This design was run with modified .lib files in place of the original ASAP7 PDK's. Gate delays, capacitances and power were changed (see the excerpt below), so these are not the results of the original ASAP7. The PDK's .lef, .gds and wire RC files are unchanged.

$ cat src/rtl/ex_operand_stage_pkg.sv
// Shared definitions for the EX operand stage.
//   EXE_ALU_*  : ALU operation codes understood by the downstream ALU.
//   A_* / B_*  : operand-select codes carried from decode into EX.
//   sel_t      : 2-bit operand-select type (code 3 is legal and selects zero).
package ex_operand_stage_pkg;

    localparam logic [3:0] EXE_ALU_AND = 4'd0;
    localparam logic [3:0] EXE_ALU_OR  = 4'd1;
    localparam logic [3:0] EXE_ALU_ADD = 4'd2;
    localparam logic [3:0] EXE_ALU_XOR = 4'd3;
    localparam logic [3:0] EXE_ALU_NOR = 4'd4;
    localparam logic [3:0] EXE_ALU_SUB = 4'd6;
    localparam logic [3:0] EXE_ALU_SLT = 4'd7;
    localparam logic [3:0] EXE_ALU_SLL = 4'd8;
    localparam logic [3:0] EXE_ALU_SRL = 4'd9;
    localparam logic [3:0] EXE_ALU_SRA = 4'd10;

    typedef logic [1:0] sel_t;

    localparam sel_t A_RS    = 2'd0;
    localparam sel_t A_SHAMT = 2'd1;
    localparam sel_t A_PC    = 2'd2;

    localparam sel_t B_RT    = 2'd0;
    localparam sel_t B_IMM   = 2'd1;
    localparam sel_t B_EIGHT = 2'd2;

endpackage

$ cat src/rtl/ex_operand_stage_fwd_mux.sv
// Forwarding selector for one EX source operand.
//   addr            : source register address held in EX
//   reg_val         : value captured into EX (register file or ID bypass)
//   mem_*           : EX/MEM producer (loads cannot forward from here)
//   wb_*            : MEM/WB producer
//   val             : resolved operand value
// Register $0 always reads as zero, which also keeps writes to $0 from forwarding.
module fwd_mux #(
    parameter int RA_W = 5
) (
    input  logic [RA_W-1:0] addr,
    input  logic [31:0]     reg_val,
    input  logic            mem_wb_en,
    input  logic            mem_is_load,
    input  logic [RA_W-1:0] mem_wb_addr,
    input  logic [31:0]     mem_alu_result,
    input  logic            wb_en,
    input  logic [RA_W-1:0] wb_addr,
    input  logic [31:0]     wb_data,
    output logic [31:0]     val
);

    always_comb begin
        val = reg_val;
        if (addr == '0) begin
            val = '0;
        end else if (mem_wb_en && !mem_is_load && (mem_wb_addr == addr)) begin
            val = mem_alu_result;
        end else if (wb_en && (wb_addr == addr)) begin
            val = wb_data;
        end
    end

endmodule

$ cat src/rtl/ex_operand_stage.sv
// ID/EX pipeline register and EX operand network.
//   clk, rst                 : pipeline clock, async active-high reset
//   ex_stall, id_flush       : hold EX / replace ID instruction with a bubble
//   id_*                     : decoded instruction from ID
//   mem_*, wb_*              : forwarding sources (EX/MEM and MEM/WB)
//   alu_a/b/oper/sign        : ALU inputs
//   ex_*                     : registered EX control passed on to EX/MEM
//   ex_store_data            : forwarded rt value for stores
//   load_use_stall           : freeze PC/IF/ID for one cycle on load-use
module ex_operand_stage
    import ex_operand_stage_pkg::*;
#(
    parameter int         RA_W        = 5,
    parameter logic [3:0] BUBBLE_OPER = EXE_ALU_ADD
) (
    input  logic            clk,
    input  logic            rst,
    input  logic            ex_stall,
    input  logic            id_flush,
    input  logic            id_valid,
    input  logic [31:0]     id_pc,
    input  logic [RA_W-1:0] id_rs_addr,
    input  logic [RA_W-1:0] id_rt_addr,
    input  logic [31:0]     id_rs_data,
    input  logic [31:0]     id_rt_data,
    input  logic [31:0]     id_imm,
    input  logic [4:0]      id_shamt,
    input  logic [3:0]      id_alu_oper,
    input  logic            id_alu_sign,
    input  logic [1:0]      id_a_sel,
    input  logic [1:0]      id_b_sel,
    input  logic            id_wb_en,
    input  logic [RA_W-1:0] id_wb_addr,
    input  logic            id_mem_r,
    input  logic            id_mem_w,
    input  logic            mem_wb_en,
    input  logic [RA_W-1:0] mem_wb_addr,
    input  logic            mem_is_load,
    input  logic [31:0]     mem_alu_result,
    input  logic            wb_en,
    input  logic [RA_W-1:0] wb_addr,
    input  logic [31:0]     wb_data,
    output logic [31:0]     alu_a,
    output logic [31:0]     alu_b,
    output logic [3:0]      alu_oper,
    output logic            alu_sign,
    output logic            ex_valid,
    output logic [31:0]     ex_pc,
    output logic            ex_wb_en,
    output logic [RA_W-1:0] ex_wb_addr,
    output logic            ex_mem_r,
    output logic            ex_mem_w,
    output logic [31:0]     ex_store_data,
    output logic            load_use_stall
);

    logic [RA_W-1:0] ex_rs_addr;
    logic [RA_W-1:0] ex_rt_addr;
    logic [31:0]     ex_rs_val;
    logic [31:0]     ex_rt_val;
    logic [31:0]     ex_imm;
    logic [4:0]      ex_shamt;
    sel_t            ex_a_sel;
    sel_t            ex_b_sel;

    logic [31:0]     fwd_rs;
    logic [31:0]     fwd_rt;
    logic [31:0]     id_rs_val;
    logic [31:0]     id_rt_val;

    // The register file is written at the end of WB, so a read in ID can miss
    // a value being written this same cycle; pick it up directly.
    assign id_rs_val = (wb_en && (wb_addr != '0) && (wb_addr == id_rs_addr)) ? wb_data : id_rs_data;
    assign id_rt_val = (wb_en && (wb_addr != '0) && (wb_addr == id_rt_addr)) ? wb_data : id_rt_data;

    assign load_use_stall = !ex_stall && ex_valid && ex_mem_r && (ex_wb_addr != '0) && id_valid &&
                            ((ex_wb_addr == id_rs_addr) || (ex_wb_addr == id_rt_addr));

    always_ff @(posedge clk or posedge rst) begin
        if (rst) begin
            ex_valid   <= 1'b0;
            ex_pc      <= '0;
            ex_rs_addr <= '0;
            ex_rt_addr <= '0;
            ex_rs_val  <= '0;
            ex_rt_val  <= '0;
            ex_imm     <= '0;
            ex_shamt   <= '0;
            alu_oper   <= BUBBLE_OPER;
            alu_sign   <= 1'b0;
            ex_a_sel   <= A_RS;
            ex_b_sel   <= B_RT;
            ex_wb_en   <= 1'b0;
            ex_wb_addr <= '0;
            ex_mem_r   <= 1'b0;
            ex_mem_w   <= 1'b0;
        end else if (ex_stall) begin
            // Producers keep retiring while EX is frozen; absorb their results
            // now so they are still visible when the stall releases.
            ex_rs_val <= fwd_rs;
            ex_rt_val <= fwd_rt;
        end else if (id_flush || load_use_stall) begin
            ex_valid   <= 1'b0;
            ex_pc      <= '0;
            ex_rs_addr <= '0;
            ex_rt_addr <= '0;
            ex_rs_val  <= '0;
            ex_rt_val  <= '0;
            ex_imm     <= '0;
            ex_shamt   <= '0;
            alu_oper   <= BUBBLE_OPER;
            alu_sign   <= 1'b0;
            ex_a_sel   <= A_RS;
            ex_b_sel   <= B_RT;
            ex_wb_en   <= 1'b0;
            ex_wb_addr <= '0;
            ex_mem_r   <= 1'b0;
            ex_mem_w   <= 1'b0;
        end else begin
            ex_valid   <= id_valid;
            ex_pc      <= id_pc;
            ex_rs_addr <= id_rs_addr;
            ex_rt_addr <= id_rt_addr;
            ex_rs_val  <= id_rs_val;
            ex_rt_val  <= id_rt_val;
            ex_imm     <= id_imm;
            ex_shamt   <= id_shamt;
            alu_oper   <= id_alu_oper;
            alu_sign   <= id_alu_sign;
            ex_a_sel   <= id_a_sel;
            ex_b_sel   <= id_b_sel;
            ex_wb_en   <= id_wb_en;
            ex_wb_addr <= id_wb_addr;
            ex_mem_r   <= id_mem_r;
            ex_mem_w   <= id_mem_w;
        end
    end

    fwd_mux #(.RA_W(RA_W)) u_fwd_rs (
        .addr           (ex_rs_addr),
        .reg_val        (ex_rs_val),
        .mem_wb_en      (mem_wb_en),
        .mem_is_load    (mem_is_load),
        .mem_wb_addr    (mem_wb_addr),
        .mem_alu_result (mem_alu_result),
        .wb_en          (wb_en),
        .wb_addr        (wb_addr),
        .wb_data        (wb_data),
        .val            (fwd_rs)
    );

    fwd_mux #(.RA_W(RA_W)) u_fwd_rt (
        .addr           (ex_rt_addr),
        .reg_val        (ex_rt_val),
        .mem_wb_en      (mem_wb_en),
        .mem_is_load    (mem_is_load),
        .mem_wb_addr    (mem_wb_addr),
        .mem_alu_result (mem_alu_result),
        .wb_en          (wb_en),
        .wb_addr        (wb_addr),
        .wb_data        (wb_data),
        .val            (fwd_rt)
    );

    always_comb begin
        alu_a = '0;
        case (ex_a_sel)
            A_RS:    alu_a = fwd_rs;
            A_SHAMT: alu_a = {27'h0, ex_shamt};
            A_PC:    alu_a = ex_pc;
            default: alu_a = '0;
        endcase
    end

    always_comb begin
        alu_b = '0;
        case (ex_b_sel)
            B_RT:    alu_b = fwd_rt;
            B_IMM:   alu_b = ex_imm;
            B_EIGHT: alu_b = 32'd8;
            default: alu_b = '0;
        endcase
    end

    assign ex_store_data = fwd_rt;

endmodule

$ cat config.mk
export PLATFORM = asap7
export DESIGN_NAME = ex_operand_stage
export DESIGN_NICKNAME = d
export VERILOG_FILES = /design/src/rtl/ex_operand_stage_pkg.sv /design/src/rtl/ex_operand_stage_fwd_mux.sv /design/src/rtl/ex_operand_stage.sv
export SDC_FILE = /design/constraint.sdc
export NUM_CORES = 1
export LEC_CHECK = 0
export ABC_AREA = 1
export ABC_CLOCK_PERIOD_IN_PS = 463
export BC_NLDM_LIB_FILES = /design/modified/asap7sc7p5t_AO_RVT_FF_nldm_211120.lib /design/modified/asap7sc7p5t_INVBUF_RVT_FF_nldm_220122.lib /design/modified/asap7sc7p5t_OA_RVT_FF_nldm_211120.lib /design/modified/asap7sc7p5t_SIMPLE_RVT_FF_nldm_211120.lib /design/modified/asap7sc7p5t_SEQ_RVT_FF_nldm_220123.lib
export BUFFER_PORTS_ARGS = -buffer_cell BUFx2_ASAP7_75t_R
export CORE_ASPECT_RATIO = 1.2
export CORE_UTILIZATION = 30
export CORNER = BC
export CTS_CLUSTER_SIZE = 12
export DETAILED_ROUTE_END_ITERATION = 8
export PLACE_DENSITY = 0.65
export SYNTH_ARGS = -nofsm -noshare
export SYNTH_HDL_FRONTEND = slang
export SYNTH_HIERARCHICAL = 1
export SYNTH_MINIMUM_KEEP_SIZE = 0
export SYNTH_SLANG_ARGS = --single-unit
$ cat constraint.sdc
# times in ps, capacitances in fF
create_clock -name clk -period 463 [get_ports clk]
set_input_delay 46.3 -clock clk [delete_from_list [all_inputs] [get_ports clk]]
set_output_delay 46.3 -clock clk [all_outputs]
set_load 0.5 [all_outputs]
$ cat asap7_excerpts/config.mk
# From asap7/config.mk (excerpt)
# The design's config.mk overrides what is set with ?=.
export DONT_USE_CELLS          = *x1p*_ASAP7* *xp*_ASAP7*
export DONT_USE_CELLS          += SDF* ICG*
export PLACE_DENSITY ?= 0.60
export MIN_ROUTING_LAYER       ?= M2
export MIN_CLK_ROUTING_LAYER   ?= M4
export MAX_ROUTING_LAYER       ?= M7
$ cat asap7_excerpts/tech.lef
# From asap7/lef/asap7_tech_1x_201209.lef (excerpt)
LAYER M1
  TYPE ROUTING ;
  DIRECTION VERTICAL ;
  PITCH 0.036 ;
  WIDTH 0.018 ;
END M1
LAYER M2
  TYPE ROUTING ;
  DIRECTION HORIZONTAL ;
  WIDTH 0.018 ;
  PITCH 0.045 0.036 ;
END M2
LAYER M3
  TYPE ROUTING ;
  DIRECTION VERTICAL ;
  PITCH 0.036 ;
  WIDTH 0.018 ;
END M3
LAYER M4
  TYPE ROUTING ;
  DIRECTION HORIZONTAL ;
  PITCH 0.048 ;
  WIDTH 0.024 ;
END M4
LAYER M5
  TYPE ROUTING ;
  DIRECTION VERTICAL ;
  PITCH 0.048 ;
  WIDTH 0.024 ;
END M5
LAYER M6
  TYPE ROUTING ;
  DIRECTION HORIZONTAL ;
  PITCH 0.064 ;
  WIDTH 0.032 ;
END M6
LAYER M7
  TYPE ROUTING ;
  DIRECTION VERTICAL ;
  PITCH 0.064 ;
  WIDTH 0.032 ;
  TYPE ROUTING ;
  DIRECTION VERTICAL ;
END M7
# From asap7/lef/asap7sc7p5t_28_R_1x_220121a.lef (excerpt)
SITE asap7sc7p5t
  CLASS CORE ;
  SIZE 0.054 BY 0.270 ;
END asap7sc7p5t
$ cat asap7_excerpts/setRC.tcl
# From asap7/setRC.tcl (excerpt)
# kohm/um and fF/um, for estimates until the routed wires are extracted.
set_layer_rc -layer M2 -resistance 4.62311E-02 -capacitance 1.84542E-01
set_layer_rc -layer M3 -resistance 3.63251E-02 -capacitance 1.53955E-01
set_layer_rc -layer M4 -resistance 2.03083E-02 -capacitance 1.89434E-01
set_layer_rc -layer M5 -resistance 1.93005E-02 -capacitance 1.71593E-01
set_layer_rc -layer M6 -resistance 1.18619E-02 -capacitance 1.76146E-01
set_layer_rc -layer M7 -resistance 1.25311E-02 -capacitance 1.47030E-01
set_wire_rc -signal -resistance 3.23151E-02 -capacitance 1.73323E-01
set_wire_rc -clock -resistance 5.13971E-02 -capacitance 1.44549E-01
$ cat asap7_excerpts/modified/cells.lib
/* modified .lib (not the original values) */
/* Excerpt of the modified library that the flow read. Cells: for some kinds of gate, the type with
   the most total area after synthesis. It also covers part of the worst setup path after layout.
   Delay tables are given for some arcs of that path, cut to the rows and columns near its slews and
   loads. Where several tables fit an arc's edges, the slowest sets its delay; tables that set no
   delay on this path are left out. The other tables are samples, cut to their first index points.
   All files have the units and conditions of the first. Everything else is left out. */
/* /design/modified/asap7sc7p5t_AO_RVT_FF_nldm_211120.lib (modified) */
library (asap7sc7p5t_AO_RVT_FF_nldm_211120) {
  delay_model : table_lookup;
  capacitive_load_unit (1,ff);
  leakage_power_unit : "1pW";
  time_unit : "1ps";
  voltage_unit : "1V";
  input_threshold_pct_fall : 50;
  input_threshold_pct_rise : 50;
  nom_voltage : 0.77;
  output_threshold_pct_fall : 50;
  output_threshold_pct_rise : 50;
  slew_lower_threshold_pct_fall : 10;
  slew_lower_threshold_pct_rise : 10;
  slew_upper_threshold_pct_fall : 90;
  slew_upper_threshold_pct_rise : 90;
  lu_table_template (delay_template_7x7_x1) {
    variable_1 : input_net_transition;
    variable_2 : total_output_net_capacitance;
  }
  cell (AO22x1_ASAP7_75t_R) {
    area : 0.13122;
    leakage_power () {
      value : 132.974;
    }
    pin (Y) {
      direction : output;
      function : "(A1 * A2) + (B1 * B2)";
      timing () {
        related_pin : "A2";
        timing_sense : positive_unate;
        timing_type : combinational;
        when : "(A1 * !B1 * B2)";
        cell_fall (delay_template_7x7_x1) {
          index_1 ("10, 20, 40");
          index_2 ("0.72, 1.44, 2.88");
          values ( \
            "18.0216, 20.28, 24.1348", \
            "20.1454, 22.3985, 26.2395", \
            "23.5063, 25.8369, 29.7348" \
          );
        }
      }
    }
    pin (A1) {
      direction : input;
      capacitance : 0.535506;
    }
    pin (A2) {
      direction : input;
      capacitance : 0.58191;
    }
    pin (B1) {
      direction : input;
      capacitance : 0.566937;
    }
    pin (B2) {
      direction : input;
      capacitance : 0.601306;
    }
  }
}
/* /design/modified/asap7sc7p5t_INVBUF_RVT_FF_nldm_220122.lib (modified) */
library (asap7sc7p5t_INVBUF_RVT_FF_nldm_211120) {
  lu_table_template (delay_template_7x7_x1) {
    variable_1 : input_net_transition;
    variable_2 : total_output_net_capacitance;
  }
  cell (BUFx2_ASAP7_75t_R) {
    area : 0.0729;
    leakage_power () {
      value : 157.431;
    }
    pin (Y) {
      direction : output;
      function : "A";
      timing () {
        related_pin : "A";
        timing_sense : positive_unate;
        timing_type : combinational;
        cell_fall (delay_template_7x7_x1) {
          index_1 ("10, 20");
          index_2 ("1.44, 2.88");
          values ( \
            "14.8827, 17.0726", \
            "17.977, 20.1756" \
          );
        }
      }
    }
    pin (A) {
      direction : input;
      capacitance : 0.755925;
    }
  }
  cell (INVx1_ASAP7_75t_R) {
    area : 0.04374;
    leakage_power () {
      value : 69.1463;
    }
    pin (Y) {
      direction : output;
      function : "!A";
      timing () {
        related_pin : "A";
        timing_sense : negative_unate;
        timing_type : combinational;
        cell_rise (delay_template_7x7_x1) {
          index_1 ("10, 20, 40");
          index_2 ("2.88, 5.76");
          values ( \
            "11.9588, 19.1784", \
            "15.2706, 22.494", \
            "20.3687, 29.0782" \
          );
        }
      }
    }
    pin (A) {
      direction : input;
      capacitance : 0.663205;
    }
  }
}
/* /design/modified/asap7sc7p5t_OA_RVT_FF_nldm_211120.lib (modified) */
library (asap7sc7p5t_OA_RVT_FF_nldm_211120) {
  lu_table_template (delay_template_7x7_x1) {
    variable_1 : input_net_transition;
    variable_2 : total_output_net_capacitance;
  }
  power_lut_template (power_template_7x7_x1) {
    variable_1 : input_transition_time;
    variable_2 : total_output_net_capacitance;
  }
  cell (OAI21x1_ASAP7_75t_R) {
    area : 0.11664;
    leakage_power () {
      value : 167.582;
    }
    pin (Y) {
      direction : output;
      function : "(!A1 * !A2) + (!B)";
      timing () {
        related_pin : "A2";
        timing_sense : negative_unate;
        timing_type : combinational;
        cell_fall (delay_template_7x7_x1) {
          index_1 ("80, 160");
          index_2 ("0.72, 1.44");
          values ( \
            "10.6838, 13.1527", \
            "12.6087, 15.9216" \
          );
        }
      }
      internal_power () {
        related_pin : "B";
        when : "(!A1 * A2)";
        rise_power (power_template_7x7_x1) {
          index_1 ("5, 10, 20");
          index_2 ("0.72, 1.44, 2.88");
          values ( \
            "0.605247, 0.61695, 0.633227", \
            "0.591226, 0.598288, 0.613209", \
            "0.591393, 0.596753, 0.602336" \
          );
        }
      }
    }
    pin (A1) {
      direction : input;
      capacitance : 1.44988;
    }
    pin (A2) {
      direction : input;
      capacitance : 1.26234;
    }
    pin (B) {
      direction : input;
      capacitance : 1.6133;
    }
  }
}
/* /design/modified/asap7sc7p5t_SIMPLE_RVT_FF_nldm_211120.lib (modified) */
library (asap7sc7p5t_SIMPLE_RVT_FF_nldm_250407) {
  lu_table_template (delay_template_7x7) {
    variable_1 : input_net_transition;
    variable_2 : total_output_net_capacitance;
  }
  power_lut_template (power_template_7x7) {
    variable_1 : input_transition_time;
    variable_2 : total_output_net_capacitance;
  }
  cell (NAND2x1_ASAP7_75t_R) {
    area : 0.08748;
    cell_leakage_power : 120.488;
    leakage_power () {
      value : 120.488;
    }
    pin (Y) {
      direction : output;
      function : "(!A) + (!B)";
      timing () {
        related_pin : "B";
        timing_sense : negative_unate;
        timing_type : combinational;
        cell_rise (delay_template_7x7) {
          index_1 ("20, 40, 80");
          index_2 ("1.44, 2.88, 5.76");
          values ( \
            "11.4276, 15.3657, 22.2664", \
            "15.1211, 20.291, 28.379", \
            "20.5316, 27.3089, 38.0151" \
          );
        }
      }
      internal_power () {
        related_pin : "B";
        rise_power (power_template_7x7) {
          index_1 ("5, 10, 20");
          index_2 ("0.72, 1.44, 2.88");
          values ( \
            "0.31338, 0.342626, 0.369385", \
            "0.285821, 0.311195, 0.340708", \
            "0.276078, 0.291258, 0.311622" \
          );
        }
      }
    }
    pin (A) {
      direction : input;
      capacitance : 1.23004;
    }
    pin (B) {
      direction : input;
      capacitance : 1.23183;
    }
  }
  cell (NOR2x1_ASAP7_75t_R) {
    area : 0.08748;
    cell_leakage_power : 65.5982;
    leakage_power () {
      value : 65.5982;
    }
    pin (Y) {
      direction : output;
      function : "(!A * !B)";
      timing () {
        related_pin : "A";
        timing_sense : negative_unate;
        timing_type : combinational;
        cell_rise (delay_template_7x7) {
          index_1 ("5, 10");
          index_2 ("0.72, 1.44, 2.88");
          values ( \
            "5.83477, 7.45926, 10.6366", \
            "6.88282, 8.55916, 11.7524" \
          );
        }
      }
    }
    pin (A) {
      direction : input;
      capacitance : 1.44896;
    }
    pin (B) {
      direction : input;
      capacitance : 1.46857;
    }
  }
  cell (OR2x2_ASAP7_75t_R) {
    area : 0.08748;
    pin (Y) {
      direction : output;
      function : "(A) + (B)";
      timing () {
        related_pin : "B";
        timing_sense : positive_unate;
        timing_type : combinational;
        cell_rise (delay_template_7x7) {
          index_1 ("5, 10");
          index_2 ("23.04, 46.08");
          values ( \
            "24.1179, 41.1542", \
            "24.9746, 42.0217" \
          );
        }
      }
    }
    pin (A) {
      direction : input;
      capacitance : 0.82099;
    }
    pin (B) {
      direction : input;
      capacitance : 0.81802;
    }
  }
  cell (OR4x1_ASAP7_75t_R) {
    area : 0.10206;
    cell_leakage_power : 146.824;
    leakage_power () {
      value : 146.824;
    }
    pin (Y) {
      direction : output;
      function : "(A) + (B) + (C) + (D)";
    }
    pin (A) {
      direction : input;
      capacitance : 0.93941;
    }
    pin (B) {
      direction : input;
      capacitance : 0.877512;
    }
    pin (C) {
      direction : input;
      capacitance : 0.875638;
    }
    pin (D) {
      direction : input;
      capacitance : 0.901533;
    }
  }
  cell (TIEHIx1_ASAP7_75t_R) {
    area : 0.04374;
    cell_leakage_power : 2.08428;
    leakage_power () {
      value : 2.08428;
    }
    pin (H) {
      direction : output;
      function : "1";
    }
  }
  cell (XOR2x2_ASAP7_75t_R) {
    area : 0.16038;
    cell_leakage_power : 422.69;
    leakage_power () {
      value : 422.69;
    }
    pin (Y) {
      direction : output;
      function : "(A * !B) + (!A * B)";
      timing () {
        related_pin : "A";
        timing_sense : non_unate;
        timing_type : combinational;
        cell_rise (delay_template_7x7) {
          index_1 ("20, 40, 80");
          index_2 ("1.44, 2.88, 5.76");
          values ( \
            "18.7372, 20.5278, 23.5698", \
            "21.3442, 23.1207, 26.1548", \
            "25.1682, 26.9495, 29.9841" \
          );
        }
      }
    }
    pin (A) {
      direction : input;
      capacitance : 1.08545;
    }
    pin (B) {
      direction : input;
      capacitance : 1.1791;
    }
  }
}
/* /design/modified/asap7sc7p5t_SEQ_RVT_FF_nldm_220123.lib (modified) */
library (asap7sc7p5t_SEQ_RVT_FF_nldm_220123) {
  lu_table_template (delay_template_7x7) {
    variable_1 : input_net_transition;
    variable_2 : total_output_net_capacitance;
  }
  power_lut_template (passive_power_template_7x1) {
    variable_1 : input_transition_time;
  }
  cell (DFFASRHQNx1_ASAP7_75t_R) {
    area : 0.37908;
    leakage_power () {
      value : 308.887;
    }
    pin (QN) {
      direction : output;
      function : "IQN";
      timing () {
        related_pin : "CLK";
        timing_sense : non_unate;
        timing_type : rising_edge;
        cell_fall (delay_template_7x7) {
          index_1 ("5, 10, 20, 40");
          index_2 ("0.72, 1.44");
          values ( \
            "31.4093, 34.779", \
            "32.727, 36.101", \
            "35.1368, 38.5056", \
            "38.7059, 42.0718" \
          );
        }
      }
    }
    pin (CLK) {
      direction : input;
      capacitance : 0.603782;
      internal_power () {
        when : "(!D * !RESETN * !SETN * !QN)";
        rise_power (passive_power_template_7x1) {
          index_1 ("5, 10, 20");
          values ( \
            "0.658965, 0.64943, 0.640195" \
          );
        }
      }
    }
    pin (D) {
      direction : input;
      capacitance : 0.748115;
    }
    pin (RESETN) {
      direction : input;
      capacitance : 0.963491;
    }
    pin (SETN) {
      direction : input;
      capacitance : 1.39735;
    }
    ff (IQN,IQNN) {
      clear : "!SETN";
      clocked_on : "CLK";
      next_state : "!D";
      preset : "!RESETN";
    }
  }
}
# results with the modified .lib
# The excerpt's cells in the synthesized netlist
[synth_cells_by_type]
columns = ["cell", "count", "area_um2"]
rows = [
  ["DFFASRHQNx1", 161, 61.032],
  ["OAI21x1", 352, 41.057],
  ["NAND2x1", 298, 26.069],
  ["INVx1", 423, 18.502],
  ["AO22x1", 63, 8.267],
  ["OR4x1", 65, 6.634],
  ["BUFx2", 75, 5.468],
  ["XOR2x2", 30, 4.811],
  ["OR2x2", 13, 1.137],
  ["NOR2x1", 3, 0.262],
  ["TIEHIx1", 1, 0.044],
  ["other types (14)", 217, 26.856],
  ["all cells", 1701, 200.140],
]

# Cell delays on the worst setup path of the routed design
# Extracted parasitics: loads include the wires, and delays are computed at the effective capacitance, not at the whole load.
[layout_launch]
kind = "reg2out"
launch_clk_at_ps = 73.8
[layout_arcs]
columns = ["cell", "arc", "edge_in_out", "wire_delay_in_ps", "in_slew_ps", "output_load_fF", "arc_delay_ps", "out_arrival_ps"]
rows = [
  ["DFFASRHQNx1", "CLK to QN", "rise to fall", 0.0, 12.7, 0.75, 33.5, 107.2],
  ["INVx1", "A to Y", "fall to rise", 0.1, 12.3, 5.28, 18.5, 125.8],
  ["XOR2x2", "A to Y", "rise to rise", 0.6, 33.1, 0.94, 19.8, 146.2],
  ["OR2x2", "B to Y", "rise to rise", 0.1, 5.3, 38.94, 25.3, 171.6],
  ["OR2x2", "A to Y", "rise to rise", 17.4, 90.5, 49.33, 45.8, 234.8],
  ["OAI21x1", "A2 to Y", "rise to fall", 13.4, 100.8, 1.30, 13.3, 261.5],
  ["NAND2x1", "B to Y", "fall to rise", 0.1, 22.5, 1.57, 12.2, 273.8],
  ["AOI21x1", "A2 to Y", "rise to fall", 0.1, 14.0, 2.15, 10.2, 284.1],
  ["AO22x1", "A2 to Y", "fall to fall", 0.1, 32.2, 0.89, 22.7, 307.0],
  ["AO21x1", "B to Y", "fall to fall", 0.1, 11.6, 1.56, 18.1, 325.1],
  ["BUFx2", "A to Y", "fall to fall", 0.3, 11.3, 0.99, 14.6, 339.9],
]
[layout_path_end]
arrival_time_ps = 340.1
required_time_ps = 416.7
slack_ps = 76.6

# results with the modified .lib
==> out/results.ini <==
[sta]
slew_viol_final=0
setup_viol=0
max-slew-margin-rel_pct=9.852
setup_tns_ps=0
hold_viol=0
fin_ws_ps=76.63
fin_worst_skew_ps=15.62
worst_pin_slew_ps=288.5
final.period_utilization_pct=83.45
finalCriticalPeriod_ps=386.4
max_freq_mhz=2588
rsz0062_at_grt=false

[worst_setup_path]
critPathCaptureType=primary output
cp-start-kind=flip-flop
cpPeakStageDelay_ps=46
r2r_cells=8
cp_common_cell=OR2x2
r2r-start=ex_wb_addr[1]
cp_cell_sequence=INVx1, XOR2x2, OR2x2, OR2x2, OAI21x1, NAND2x1, AOI21x1, AO22x1, AO21x1, BUFx2
crit_required_ps=417
r2r_slack_ps=121
slowest_stage=OR2x2
path_max_fanout=33
timing.rr.end=ex_rt_val[7]
criticalPathCategory=reg2out
arrival_ps=340

[min_path]
hold_path_class=in2reg
hold_depth=4
holdPathEnd=ex_rs_addr[3]
hp-start=id_rs_addr[3]

[pwr]
p_total_mw=2.842
vdd_drop_max_mv=4.951
p_per_area_nw_per_um2=10980
leakage_nw=241.2

[yosys]
yosysUniqueCellTypes=25
yosysTopAreaCell=DFFASRHQNx1
syn_avg_cell_area_um2=0.1177
yosys_warnings=34
ys_ff_latch=161
syn_area_um2=200.1
synthTopCellsByArea=DFFASRHQNx1, OAI21x1, NAND2x1
synthCells=1701
yosysTopAreaCellShare_pct=30.49
yosysSeqAreaShare_pct=30.49

[detailed_routing]
first_pass_iters=4
viasPerCell=6.622
drc=0
m3WireLength_um=3072
routedWlPerCell_um=2.352
dr_wl_m4_um=677
first_iter_violations=214
wl_m2_um=2239
vias=17727
postRouteAntennaNets=0
wl_um=6296

[clocking]
cts_tree=built
cts_buffer_depth=2
cts_sinks=161
clk_pin_slew_ps=13
numCtsBuffers=17
post_cts_resized=0
htreeDepth=4
postCtsSetupRepairBufs=0
cts-root-buf=BUFx8
clk_latency_ps=76

[global_route]
grt_first_pass_wirelength_um=9325
grt_max_degree=84
grt_remaining_overflow=0
grt_pass1_vias=16903
grt_usage_pct=9.795

[cells_and_area]
stdcell_count=2677
final_cell_mix=BUFx2, INVx1, OAI21x1, NAND2x1
antennaDiodeCount=0
area_delta_synth_final_pct=29.32
mostFrequentLayoutCell=BUFx2
fin_area_um2=258.8
final_layout_size_suffix_gt1_share_pct=32.24
layout.nets=2700

[placement]
dpl-instance-area_um2=229.8
place.gp.congestion=0.5865
dpl.cell_count=2357
port_buffers=384
place_ws_ps=145.1
dpl.hpwl_um=4643

[floorplanning]
rows=104
core_um2=661.1
die_area_um2=774.9
fp.dieH_um=30.29
start_util_pct=30.27
pin_count=385
chipWidth_um=25.58

[run]
max_cap_viol_count=0

[outcome]
outcome=complete, no violations

## worst max path at each step
stage | end | start | cells past startpoint
floorplan | alu_oper[1] | rst | 1
global placement | ex_rs_val[14] | ex_stall | 9
detailed placement | ex_rs_val[15] | ex_stall | 9
CTS | alu_a[2] | ex_rs_addr[0] | 10
global route | alu_a[2] | ex_rs_addr[0] | 10
finish | alu_a[2] | ex_rs_addr[0] | 10
## layout make-up
cell class | instances | area, um^2
Multi-Input combinational cell | 986 | 105.5
Tie cell | 161 | 7.042
Inverter | 425 | 18.68
Timing Repair Buffer | 706 | 53.04
Clock buffer | 24 | 6.940
Fill cell | 3198 | 402.3
Clock inverter | 6 | 0.5540
Sequential cell | 161 | 61.03
Tap cell | 208 | 6.065
## per-stage QoR
| step | util (%) | hold WS [ps] |
|---|---|---|
| final | 39.15 | 2.140 |
| after global routing | 39.15 | 0.2012 |
| after CTS | 39.05 | 0.06344 |
| after detailed placement | 34.76 | 37.86 |
| after global placement | 34.76 | 37.21 |
| after floorplan | - | 35.56 |
## Yosys cell counts, drive strengths merged
master     instances
INV              425
TIEHI              1
BUF              128
NAND2            300
OR5                5
OA21               1
AOI21             65
OR3               73
OAI21            352
XNOR2             10
AO21               5
OR2               13
OR4               65
NOR2               3
OAI22              1
DFFASRHQN        161
XOR2              30
AO22              63
## kinds of logic after synthesis
kind of cell              count (synthesis)  share of synthesized area (%)
other                                     1                        0.02185
buffers and inverters                   553                          16.84
and+or+nand+nor                         459                          20.67
DFF                                     161                          30.49
xor gates and xnor gates                 40                          3.205
AOI/OAI and AO/OA                       487                          28.78
## worst max-delay path: cells and delay by family (launching register included)
| kind | cells | cell delay, ps |
|---|---|---|
| compound gates | 4 | 64 |
| buf+inv | 2 | 33 |
| flops | 1 | 33 |
| xor+xnor | 1 | 20 |
| simple gates | 3 | 83 |
## timing repair
item	in CTS	in global routing
hold buffers	286	3
endpoints found under the hold margin	159	3
setup endpoints to repair	0	0
## report_power, final
group / switching [mW] / internal [mW] / leakage (nW)
Combinational: 0.455 / 0.449 / 199
Clock: 0.289 / 0.803 / 13.5
Sequential: 0.0164 / 0.830 / 28.3
Total: 0.760 / 2.08 / 241
## layer usage
metal | global-route usage [%] | vias up | share of wire [%]
M1 | - | 6680 | -
M2 | 20.80 | 9610 | 36
M3 | 19.88 | 1199 | 49
M4 | 3.756 | 236 | 11
M5 | 3.422 | 2 | 4.9
M6 | 0 | 0 | 0
M7 | 0 | - | 0
## sequential cells by signal (all words and copies together), names as in the netlist
name        cells
ex_shamt        5
ex_b_sel        2
ex_imm         32
ex_valid        1
ex_rs_val      32
ex_pc          32
ex_rt_val      32
alu_oper        4
ex_mem_w        1
ex_a_sel        2
ex_rt_addr      5
alu_sign        1
ex_rs_addr      5
ex_mem_r        1
ex_wb_addr      5
ex_wb_en        1
No activity file was read; power rests on OpenSTA's default activity.
